`src/rtl/ahb_apb_pkg.sv`:
```
// rtl/ahb_apb_pkg.sv - shared state encoding and AHB transfer-type constants for the AHB-to-APB bridge
package ahb_apb_pkg;

    typedef enum logic [2:0] {
        ST_IDLE,
        ST_WDATA,
        ST_SETUP,
        ST_ACCESS,
        ST_ERR1,
        ST_ERR2
    } bridge_state_t;

    localparam logic [1:0] HTRANS_IDLE   = 2'b00;
    localparam logic [1:0] HTRANS_BUSY   = 2'b01;
    localparam logic [1:0] HTRANS_NONSEQ = 2'b10;
    localparam logic [1:0] HTRANS_SEQ    = 2'b11;

endpackage

```
`src/rtl/apb_slave_decoder.sv`:
```
// rtl/apb_slave_decoder.sv - slave index to one-hot APB select with decode-miss flag
module apb_slave_decoder #(
    parameter int NUM_SLAVES = 4,
    localparam int SEL_W = $clog2(NUM_SLAVES)
) (
    input  logic [SEL_W-1:0]      idx,
    output logic [NUM_SLAVES-1:0] sel,
    output logic                  miss
);

    always_comb begin
        sel  = '0;
        miss = 1'b1;
        for (int i = 0; i < NUM_SLAVES; i++) begin
            if (int'(idx) == i) begin
                sel[i] = 1'b1;
                miss   = 1'b0;
            end
        end
    end

endmodule

```
`src/rtl/ahb_apb_bridge.sv`:
```
// rtl/ahb_apb_bridge.sv - AHB-Lite slave to multi-slave APB master bridge with error and timeout handling
module ahb_apb_bridge
    import ahb_apb_pkg::*;
#(
    parameter int ADDR_W     = 32,
    parameter int DATA_W     = 32,
    parameter int NUM_SLAVES = 4,
    parameter int DEC_LSB    = 12,
    parameter int TIMEOUT    = 0
) (
    input  logic                         clk,
    input  logic                         preset,
    input  logic                         hsel,
    input  logic                         hwrite,
    input  logic                         hready_in,
    input  logic [1:0]                   htrans,
    input  logic [ADDR_W-1:0]            haddr,
    input  logic [DATA_W-1:0]            hwdata,
    output logic                         hreadyout,
    output logic                         hresp,
    output logic [DATA_W-1:0]            hrdata,
    output logic [NUM_SLAVES-1:0]        psel,
    output logic                         penable,
    output logic                         pwrite,
    output logic [ADDR_W-1:0]            paddr,
    output logic [DATA_W-1:0]            pwdata,
    input  logic [NUM_SLAVES*DATA_W-1:0] prdata,
    input  logic [NUM_SLAVES-1:0]        pready,
    input  logic [NUM_SLAVES-1:0]        pslverr
);

    localparam int SEL_W = $clog2(NUM_SLAVES);
    localparam int CNT_W = (TIMEOUT > 0) ? $clog2(TIMEOUT + 1) : 1;

    bridge_state_t         state, state_nxt;
    logic [NUM_SLAVES-1:0] sel_q, dec_sel;
    logic                  dec_miss;
    logic [CNT_W-1:0]      wait_cnt;
    logic                  valid, accept, sel_ready, sel_err, done, timeout_hit;
    logic [DATA_W-1:0]     sel_rdata;

    apb_slave_decoder #(.NUM_SLAVES(NUM_SLAVES)) u_dec (
        .idx  (haddr[DEC_LSB +: SEL_W]),
        .sel  (dec_sel),
        .miss (dec_miss)
    );

    assign valid = hsel && hready_in && !(htrans inside {HTRANS_IDLE, HTRANS_BUSY});

    // psel is one-hot and registered, so it masks out every non-selected slave
    assign sel_ready = |(pready & psel);
    assign sel_err   = |(pslverr & psel);
    assign done      = (state == ST_ACCESS) && sel_ready && !sel_err;
    assign accept    = valid && (state == ST_IDLE || state == ST_ERR2 || done);

    assign timeout_hit = (TIMEOUT != 0) && !sel_ready && (int'(wait_cnt) + 1 == TIMEOUT);

    always_comb begin
        sel_rdata = '0;
        for (int i = 0; i < NUM_SLAVES; i++) begin
            if (psel[i]) sel_rdata = sel_rdata | prdata[i*DATA_W +: DATA_W];
        end
    end

    always_comb begin
        state_nxt = state;
        hreadyout = 1'b1;
        hresp     = 1'b0;
        hrdata    = '0;
        unique case (state)
            ST_IDLE: ;
            ST_WDATA: begin
                hreadyout = 1'b0;
                state_nxt = ST_SETUP;
            end
            ST_SETUP: begin
                hreadyout = 1'b0;
                state_nxt = ST_ACCESS;
            end
            ST_ACCESS: begin
                hreadyout = done;
                if (done) begin
                    if (!pwrite) hrdata = sel_rdata;
                    state_nxt = ST_IDLE;
                end else if (sel_ready || timeout_hit) begin
                    state_nxt = ST_ERR1;
                end
            end
            ST_ERR1: begin
                hreadyout = 1'b0;
                hresp     = 1'b1;
                state_nxt = ST_ERR2;
            end
            ST_ERR2: begin
                hresp     = 1'b1;
                state_nxt = ST_IDLE;
            end
            default: state_nxt = ST_IDLE;
        endcase
        if (accept) state_nxt = dec_miss ? ST_ERR1 : (hwrite ? ST_WDATA : ST_SETUP);
    end

    always_ff @(posedge clk) begin
        if (preset) begin
            state    <= ST_IDLE;
            psel     <= '0;
            penable  <= 1'b0;
            pwrite   <= 1'b0;
            paddr    <= '0;
            pwdata   <= '0;
            sel_q    <= '0;
            wait_cnt <= '0;
        end else begin
            state   <= state_nxt;
            penable <= (state_nxt == ST_ACCESS);
            if (state_nxt == ST_SETUP || state_nxt == ST_ACCESS)
                psel <= accept ? dec_sel : sel_q;
            else
                psel <= '0;
            if (accept && !dec_miss) begin
                sel_q  <= dec_sel;
                paddr  <= haddr;
                pwrite <= hwrite;
            end
            if (state == ST_WDATA) pwdata <= hwdata;
            // saturates rather than wrapping so an unbounded wait never looks fresh
            if (state_nxt == ST_SETUP)
                wait_cnt <= '0;
            else if (state == ST_ACCESS && !sel_ready && wait_cnt != '1)
                wait_cnt <= wait_cnt + 1'b1;
        end
    end

endmodule

```
`config.mk`:
```
export PLATFORM = asap7
export DESIGN_NAME = ahb_apb_bridge
export DESIGN_NICKNAME = d
export VERILOG_FILES = /design/src/rtl/ahb_apb_pkg.sv /design/src/rtl/apb_slave_decoder.sv /design/src/rtl/ahb_apb_bridge.sv
export SDC_FILE = /design/constraint.sdc
export NUM_CORES = 1
export LEC_CHECK = 0
export BUFFER_PORTS_ARGS = -buffer_cell BUFx2_ASAP7_75t_R
export CORE_ASPECT_RATIO = 1.75
export CORE_UTILIZATION = 40
export CORNER = BC
export DETAILED_ROUTE_END_ITERATION = 10
export PLACE_DENSITY = 0.76
export SYNTH_ARGS = -nofsm -noshare
export SYNTH_HDL_FRONTEND = slang
export SYNTH_HIERARCHICAL = 1
export SYNTH_MINIMUM_KEEP_SIZE = 0
export SYNTH_SLANG_ARGS = --single-unit
```
`constraint.sdc`:
```
# times in ps, capacitances in fF
create_clock -name clk -period 270 [get_ports clk]
set_input_delay 13.5 -clock clk [delete_from_list [all_inputs] [get_ports clk]]
set_output_delay 13.5 -clock clk [all_outputs]
set_load 2 [all_outputs]
```
# After elaboration in Yosys (flattened, before gate mapping)
# Cells that the tools add are included.
# Widths: inputs -> output; s select.
[op_classes] reduce_logical=21 n_eq_ne=11 n_bitwise=6 muxes=24
[op_table] operator="$mux 32" count=7
[op_table] operator="$or 32x32->32" count=3
[op_table] operator="$pmux 3 s5" count=1
[op_table] operator="$eq 3x2->1 const B" count=4
[op_table] operator="$mux 3" count=4
[op_table] operator="$mux 1" count=9
[op_table] operator="$and 4x4->4" count=2
[op_table] operator="$reduce_or 4->1" count=2
[op_table] operator="$eq 3x3->1 const B" count=2
[op_table] operator="$logic_and 1x1->1" count=6
[op_table] operator="$eq 2x1->1 const B" count=2
[op_table] operator="$eq 2x2->1 const B" count=2
[op_table] operator="$logic_not 2->1" count=2
[op_table] operator="$mux 4" count=1
[op_table] operator="$reduce_or 2->1" count=2
[op_table] operator="$eq 3x1->1 const B" count=1
[op_table] operator="$logic_not 1->1" count=3
[op_table] operator="$logic_not 3->1" count=1
[op_table] operator="$logic_or 1x1->1" count=3
[op_table] operator="$reduce_or 3->1" count=1
[op_table] operator="$mux 2" count=1
[op_table] operator="$pmux 1 s2" count=1
[op_table] operator="$reduce_bool 2->1" count=1
[op_table] operator="$not 1->1" count=1
[totals] register_bits=77 out_inout_bits=104 in_bits=207 wordCells=69

# Longest topological paths before layout
[depth] depth_word=11 mapped_depth=8 mapped_depth_nobuf=6

# Hierarchy
# The synthesis kept the hierarchy.
[by_module_without_submodules] module="ahb_apb_bridge" instances=1 seq_area_each_um2=22.453 cells_each=469 area_each_um2=59.574
[by_module_without_submodules] module="apb_slave_decoder" instances=1 seq_area_each_um2=0.000 cells_each=7 area_each_um2=0.583

# Least setup slack after synthesis
# OpenSTA, ideal clock, no wires.
[synth_path] path_kind="register to register" from="register state[0]" to="register state[0]" synth_period_minus_slack_ps=199.9 path_slack_ps=70.1 n_path_buf=2 t_required_ps=255.0 setup_ps=15.0 path_stages_with_launch=9 arrival_time_ps=184.9 path_cell_list="DFFHQNx1 > XNOR2x1 > AND5x1 > INVx2 > OAI21x1 > BUFx6f > BUFx6f > AND3x1 > OA21x2"
[synth_between] elab_chain_len=6 elab_cells_between_ends=15 cone_classes="eq/ne (5); mux (4); reduce/logical (6)"
[synth_lines] item="from (decl)" line="ahb_apb_bridge.sv:35" source="bridge_state_t state, state_nxt;"
[synth_lines] item="from (signal assigned)" line="ahb_apb_bridge.sv:114" source="state <= state_nxt;"
[synth_lines] item="$eq 3x2->1" line="ahb_apb_bridge.sv:53, ahb_apb_bridge.sv:70"
[synth_lines] item="$logic_and 1x1->1 (2 in series)" line="ahb_apb_bridge.sv:53" source="assign done = (state == ST_ACCESS) && sel_ready && !sel_err;"
[synth_lines] item="$mux 3 or $logic_or 1x1->1 (tied branches)" line="ahb_apb_bridge.sv:82, ahb_apb_bridge.sv:54"
[synth_lines] item="$pmux 3 s5 or $logic_and 1x1->1 (tied branches)" line="ahb_apb_bridge.sv:70, ahb_apb_bridge.sv:54"
[synth_lines] item="$mux 3 *" line="ahb_apb_bridge.sv:100" source="if (accept) state_nxt = dec_miss ? ST_ERR1 : (hwrite ? ST_WDATA : ST_SETUP);"
# Mark *: on every way between the ends. The rest lies on a longest branch, timed or not.
# A chain may end at the register's enable or synchronous reset.

# Worst setup path after layout
[layout_path] from="register psel[1]" to="output hrdata[22]"
[layout_between] elab_chain_len=8 elab_cells_between_ends=15 cone_classes="mux (6); bitwise (4); reduce/logical (5)"
[layout_lines] item="from (decl)" line="ahb_apb_bridge.sv:22" source="output logic [NUM_SLAVES-1:0] psel,"
[layout_lines] item="from (signal assigned)" line="ahb_apb_bridge.sv:117" source="psel <= accept ? dec_sel : sel_q;"
[layout_lines] item="$mux 32" line="ahb_apb_bridge.sv:61" source="if (psel[i]) sel_rdata = sel_rdata | prdata[i*DATA_W +: DATA_W];"
[layout_lines] item="$or 32x32->32" line="ahb_apb_bridge.sv:61"
[layout_lines] item="$mux 32" line="ahb_apb_bridge.sv:61"
[layout_lines] item="$or 32x32->32" line="ahb_apb_bridge.sv:61"
[layout_lines] item="$mux 32" line="ahb_apb_bridge.sv:61"
[layout_lines] item="$mux 32" line="ahb_apb_bridge.sv:83" source="if (!pwrite) hrdata = sel_rdata;"
[layout_lines] item="$mux 32 *" line="ahb_apb_bridge.sv:82" source="if (done) begin"
[layout_lines] item="$mux 32 *" line="ahb_apb_bridge.sv:70" source="unique case (state)"
[layout_lines] item="to (decl)" line="ahb_apb_bridge.sv:21" source="output logic [DATA_W-1:0] hrdata,"
# Marks and branches as above.

==> metrics.log <==
[metrics] slowest CP cell: DFFHQNx1
[metrics] post-route cell area: 95.8 um2
[metrics] post-route DRC violation count: 0
[metrics] worst skew pair latency: 47 ps
[metrics] Vert. Die Dim: 18.2 um
[metrics] #FFs+latches synth: 77
[metrics] slack of the worst reg-to-reg path: 23 ps
[metrics] Worst Path Arrival: 245 ps
[metrics] post-detailed-route via-to-cell ratio: 6.27
[metrics] total of max-cap violations: 0
[metrics] aggregate global routing overflow: 0
[metrics] Pre-Repair DR Iteration Count: 4
[metrics] RR Startpoint: state[0]
[metrics] tightest slew margin relative to the limit: 0.640
[metrics] Sinks on Clock Net: 77
[metrics] clock transition time at the flip-flop clock pins of the worst setup and hold paths: 11 ps
[metrics] fin. max-slew vios: 0
[metrics] final number of hold-violating endpoints: 0
[metrics] total detailed-routing wirelength: 2090 um
[metrics] setup violators final: 0
[metrics] worst hold path stage count: 3
[metrics] Die Area: slightly above 200 um2
[metrics] first-pass GRT wire length: 3140 um
[metrics] highest cell delay on the worst timing path: 40 ps
[metrics] setup repair after global routing missed its margin: no
[metrics] crit path cell chain: INVx3 > AOI22x1 > AOI21x1 > AND5x1 > AND2x6 > OA21x2 > BUFx2
[metrics] DR vias: 6,357
[metrics] deepest level of the CTS H-tree: 3
[metrics] core box area: roughly 150 um2
[metrics] number of standard-cell rows in the floorplan: between 50 and 60
[metrics] Iteration-0 DRC Markers: slightly below 80
[metrics] net load switching power: 307 uW
[metrics] number of buffers inserted during clock tree synthesis: 9
[metrics] Mapped Area: 60.2 um2
[metrics] clock root cell: BUFx4
[metrics] Crit Path Class: reg -> out
[metrics] post-detailed-placement half-perimeter wirelength: 1570 um
[metrics] Post-Syn Instances: 476
[metrics] leading cell types in the layout, fill and taps excluded: BUFx2, DFFHQNx1, OA211x2
[metrics] final worst-path cycle share: 0.957
[metrics] fraction of layout instances using a drive strength above 1: 0.652
[metrics] endpoint type of the worst setup path: primary output
[metrics] core occupancy in the finished layout: 0.651
[metrics] CP max FO: 32
[metrics] Setup Skew: 2.07 ps
[metrics] average cell area after synthesis: between 0.1 and 0.15 um2
[metrics] total M3 wirelength after detailed routing: between 900 and 1000 um
[metrics] routability congestion estimate from global placement: 0.601
[metrics] post-DR wirelength/cell: between 2 and 2.5 um
[metrics] part of the total power dissipated in combinational logic: 0.242
[metrics] time the final worst path needs with I/O delays and setup: 258 ps
[metrics] number of distinct library cells after synthesis: 25
[metrics] worst slew pin tran: 115 ps
[metrics] wire length on M2: around 630 um
[metrics] reg-to-reg critical path endpoint: paddr[23]
[metrics] synthesis-to-finish area growth: 59.2%
[metrics] most frequent standard cell in the layout excluding fill and tap cells: BUFx2
[metrics] via count of the first global-routing pass: 6,346
[metrics] number of buffers between clock root and the deepest sink: 2
[metrics] net count of the mapped netlist: 683
[metrics] count of yosys warnings during synthesis: 33
[metrics] worst reg2reg path depth: 7
[metrics] final hold slack: 2.71 ps
[metrics] maximum number of pins on one net before global-route repair: 65
[metrics] capturing element of the worst setup path: hrdata[22]
[metrics] buffers added on ports: just over 300
[metrics] net count reported at finish: 1,099
[metrics] Leakage Power: 0.0619 uW
[metrics] internal power contribution: 922 uW
[metrics] sum of M4 wire segment lengths after detailed routing: 397 um
[metrics] fraction of power consumed by the clock network: 0.350
[metrics] n_diodes: 0
[metrics] outcome: completed
[metrics] required time at the endpoint of the critical path: ~260 ps
[metrics] initial cell density of the core: 0.409
[metrics] Switching Share: 0.250
[metrics] ports placed on the boundary: 311
[metrics] timing startpoint of the critical path: psel[1]
[metrics] DP Area: 83.4 um2
[metrics] Tightest Hold Check Type: in -> reg
[metrics] register share of total power: 0.408
[metrics] Total Negative Setup Slacks: 0 ps
[metrics] f_max: between 3 and 4 GHz
[metrics] Antenna Violating Nets Remaining: 0
[metrics] Pwr Density: ~13,000 nW/um2
[metrics] Max VDD drop: 4.45 mV
[metrics] total global routing track utilization: 0.119
[metrics] Die Width: between 10 and 15 um
[metrics] clock tree from TritonCTS: done
[metrics] sequential fraction of the synthesis area: 0.373
[metrics] crit start category: register
[kinds of logic (layout without fill, tap and decap cells)]
| kind of cell | Yosys count | count (layout) | synth area share |
|---|---|---|---|
| AOI/OAI and AO/OA | 223 | 223 | 0.423 |
| xor gates and xnor gates | 1 | 1 | 0.00291 |
| buffers and inverters | 121 | 541 | 0.119 |
| DFF | 77 | 77 | 0.373 |
| other | 1 | 1 | 0.000727 |
| and+or+nand+nor | 53 | 53 | 0.0807 |
[registers in the layout, indices dropped and copies added, names as in the netlist]
name and cells:
paddr 32, psel 4, pwrite 1, state 3
pwdata 32, penable 1, sel_q 4
[worst min-delay path by stage]
stage | start | end
2_1_floorplan | preset | penable
3_3_place_gp | preset | penable
6_report | hwrite | pwrite
5_1_grt | hwrite | pwrite
3_5_place_dp | preset | penable
4_1_cts | hwrite | pwrite
[cells in the mapped netlist]
| cell | instances | area [um2] |
|---|---|---|
| AND3x1 | 1 | 0.0875 |
| AOI21x1 | 2 | 0.233 |
| NAND3x1 | 1 | 0.160 |
| OAI21x1 | 6 | 0.700 |
| BUFx2 | 35 | 2.55 |
| AOI22x1 | 4 | 0.583 |
| AND5x1 | 3 | 0.350 |
| XNOR2x1 | 1 | 0.175 |
| AO22x1 | 64 | 8.40 |
| INVx2 | 7 | 0.408 |
| AO32x1 | 1 | 0.117 |
| BUFx6f | 6 | 0.875 |
| AO21x1 | 38 | 3.32 |
| OA21x2 | 34 | 3.47 |
| OA211x2 | 74 | 8.63 |
| NOR2x1 | 3 | 0.262 |
| OR3x1 | 2 | 0.175 |
| DFFHQNx1 | 77 | 22.5 |
| AND2x2 | 3 | 0.262 |
| TIELOx1 | 1 | 0.0437 |
| OR2x2 | 1 | 0.0875 |
| NAND2x1 | 38 | 3.32 |
| BUFx4f | 2 | 0.233 |
| INVx1 | 71 | 3.11 |
| AND2x4 | 1 | 0.146 |
[through the flow]
step	total power [uW]	setup slack (ps)	instances
final	1230	11.6	1014
after global routing	1260	4.66	1014
after CTS	1230	2.49	1012
after detailed placement	765	21.1	868
after global placement	761	25.5	868
after floorplan	662	70.1	476
[power groups by stage]
stage	clock, uW	sequential (uW)	combinational [uW]
6_report	430	501	298
5_1_grt	444	502	309
4_1_cts	433	501	293
3_5_place_dp	0	513	252
3_3_place_gp	0	513	249
2_1_floorplan	0	511	150
[layer usage]
| layer | share of wire | up-vias | global-route usage |
|---|---|---|---|
| M7 | 0 | - | 0 |
| M6 | 0 | 0 | 0 |
| M5 | 0.040 | 0 | 0.0359 |
| M4 | 0.19 | 101 | 0.0685 |
| M3 | 0.47 | 524 | 0.248 |
| M2 | 0.30 | 3214 | 0.229 |
| M1 | - | 2518 | - |
[final cells by class]
type	instances	area (um2)
clock buffers	13	2.60
fillers	725	51.3
inverters	78	3.53
multi-input cells	277	30.6
flip-flops and latches	77	22.5
well taps	118	3.44
tie cells	1	0.0437
repair buffers	448	33.0
clock inverters	2	0.146
[worst max-delay path: cells and delay by family, from the launching register on]
family          cells  cell delay [ps]
buf+inv             2               31
flops               1               40
simple gates        2               64
compound gates      3               52
[timing repair]
item,4_1_cts,5_1_grt
gates cloned,0,0
resized for setup,1,2
hold buffers,129,0
setup buffers,0,2
hold endpoints to repair,70,0
pin swaps,0,1
endpoints found under the setup margin,32,24
(Power assumes the default switching activity.)
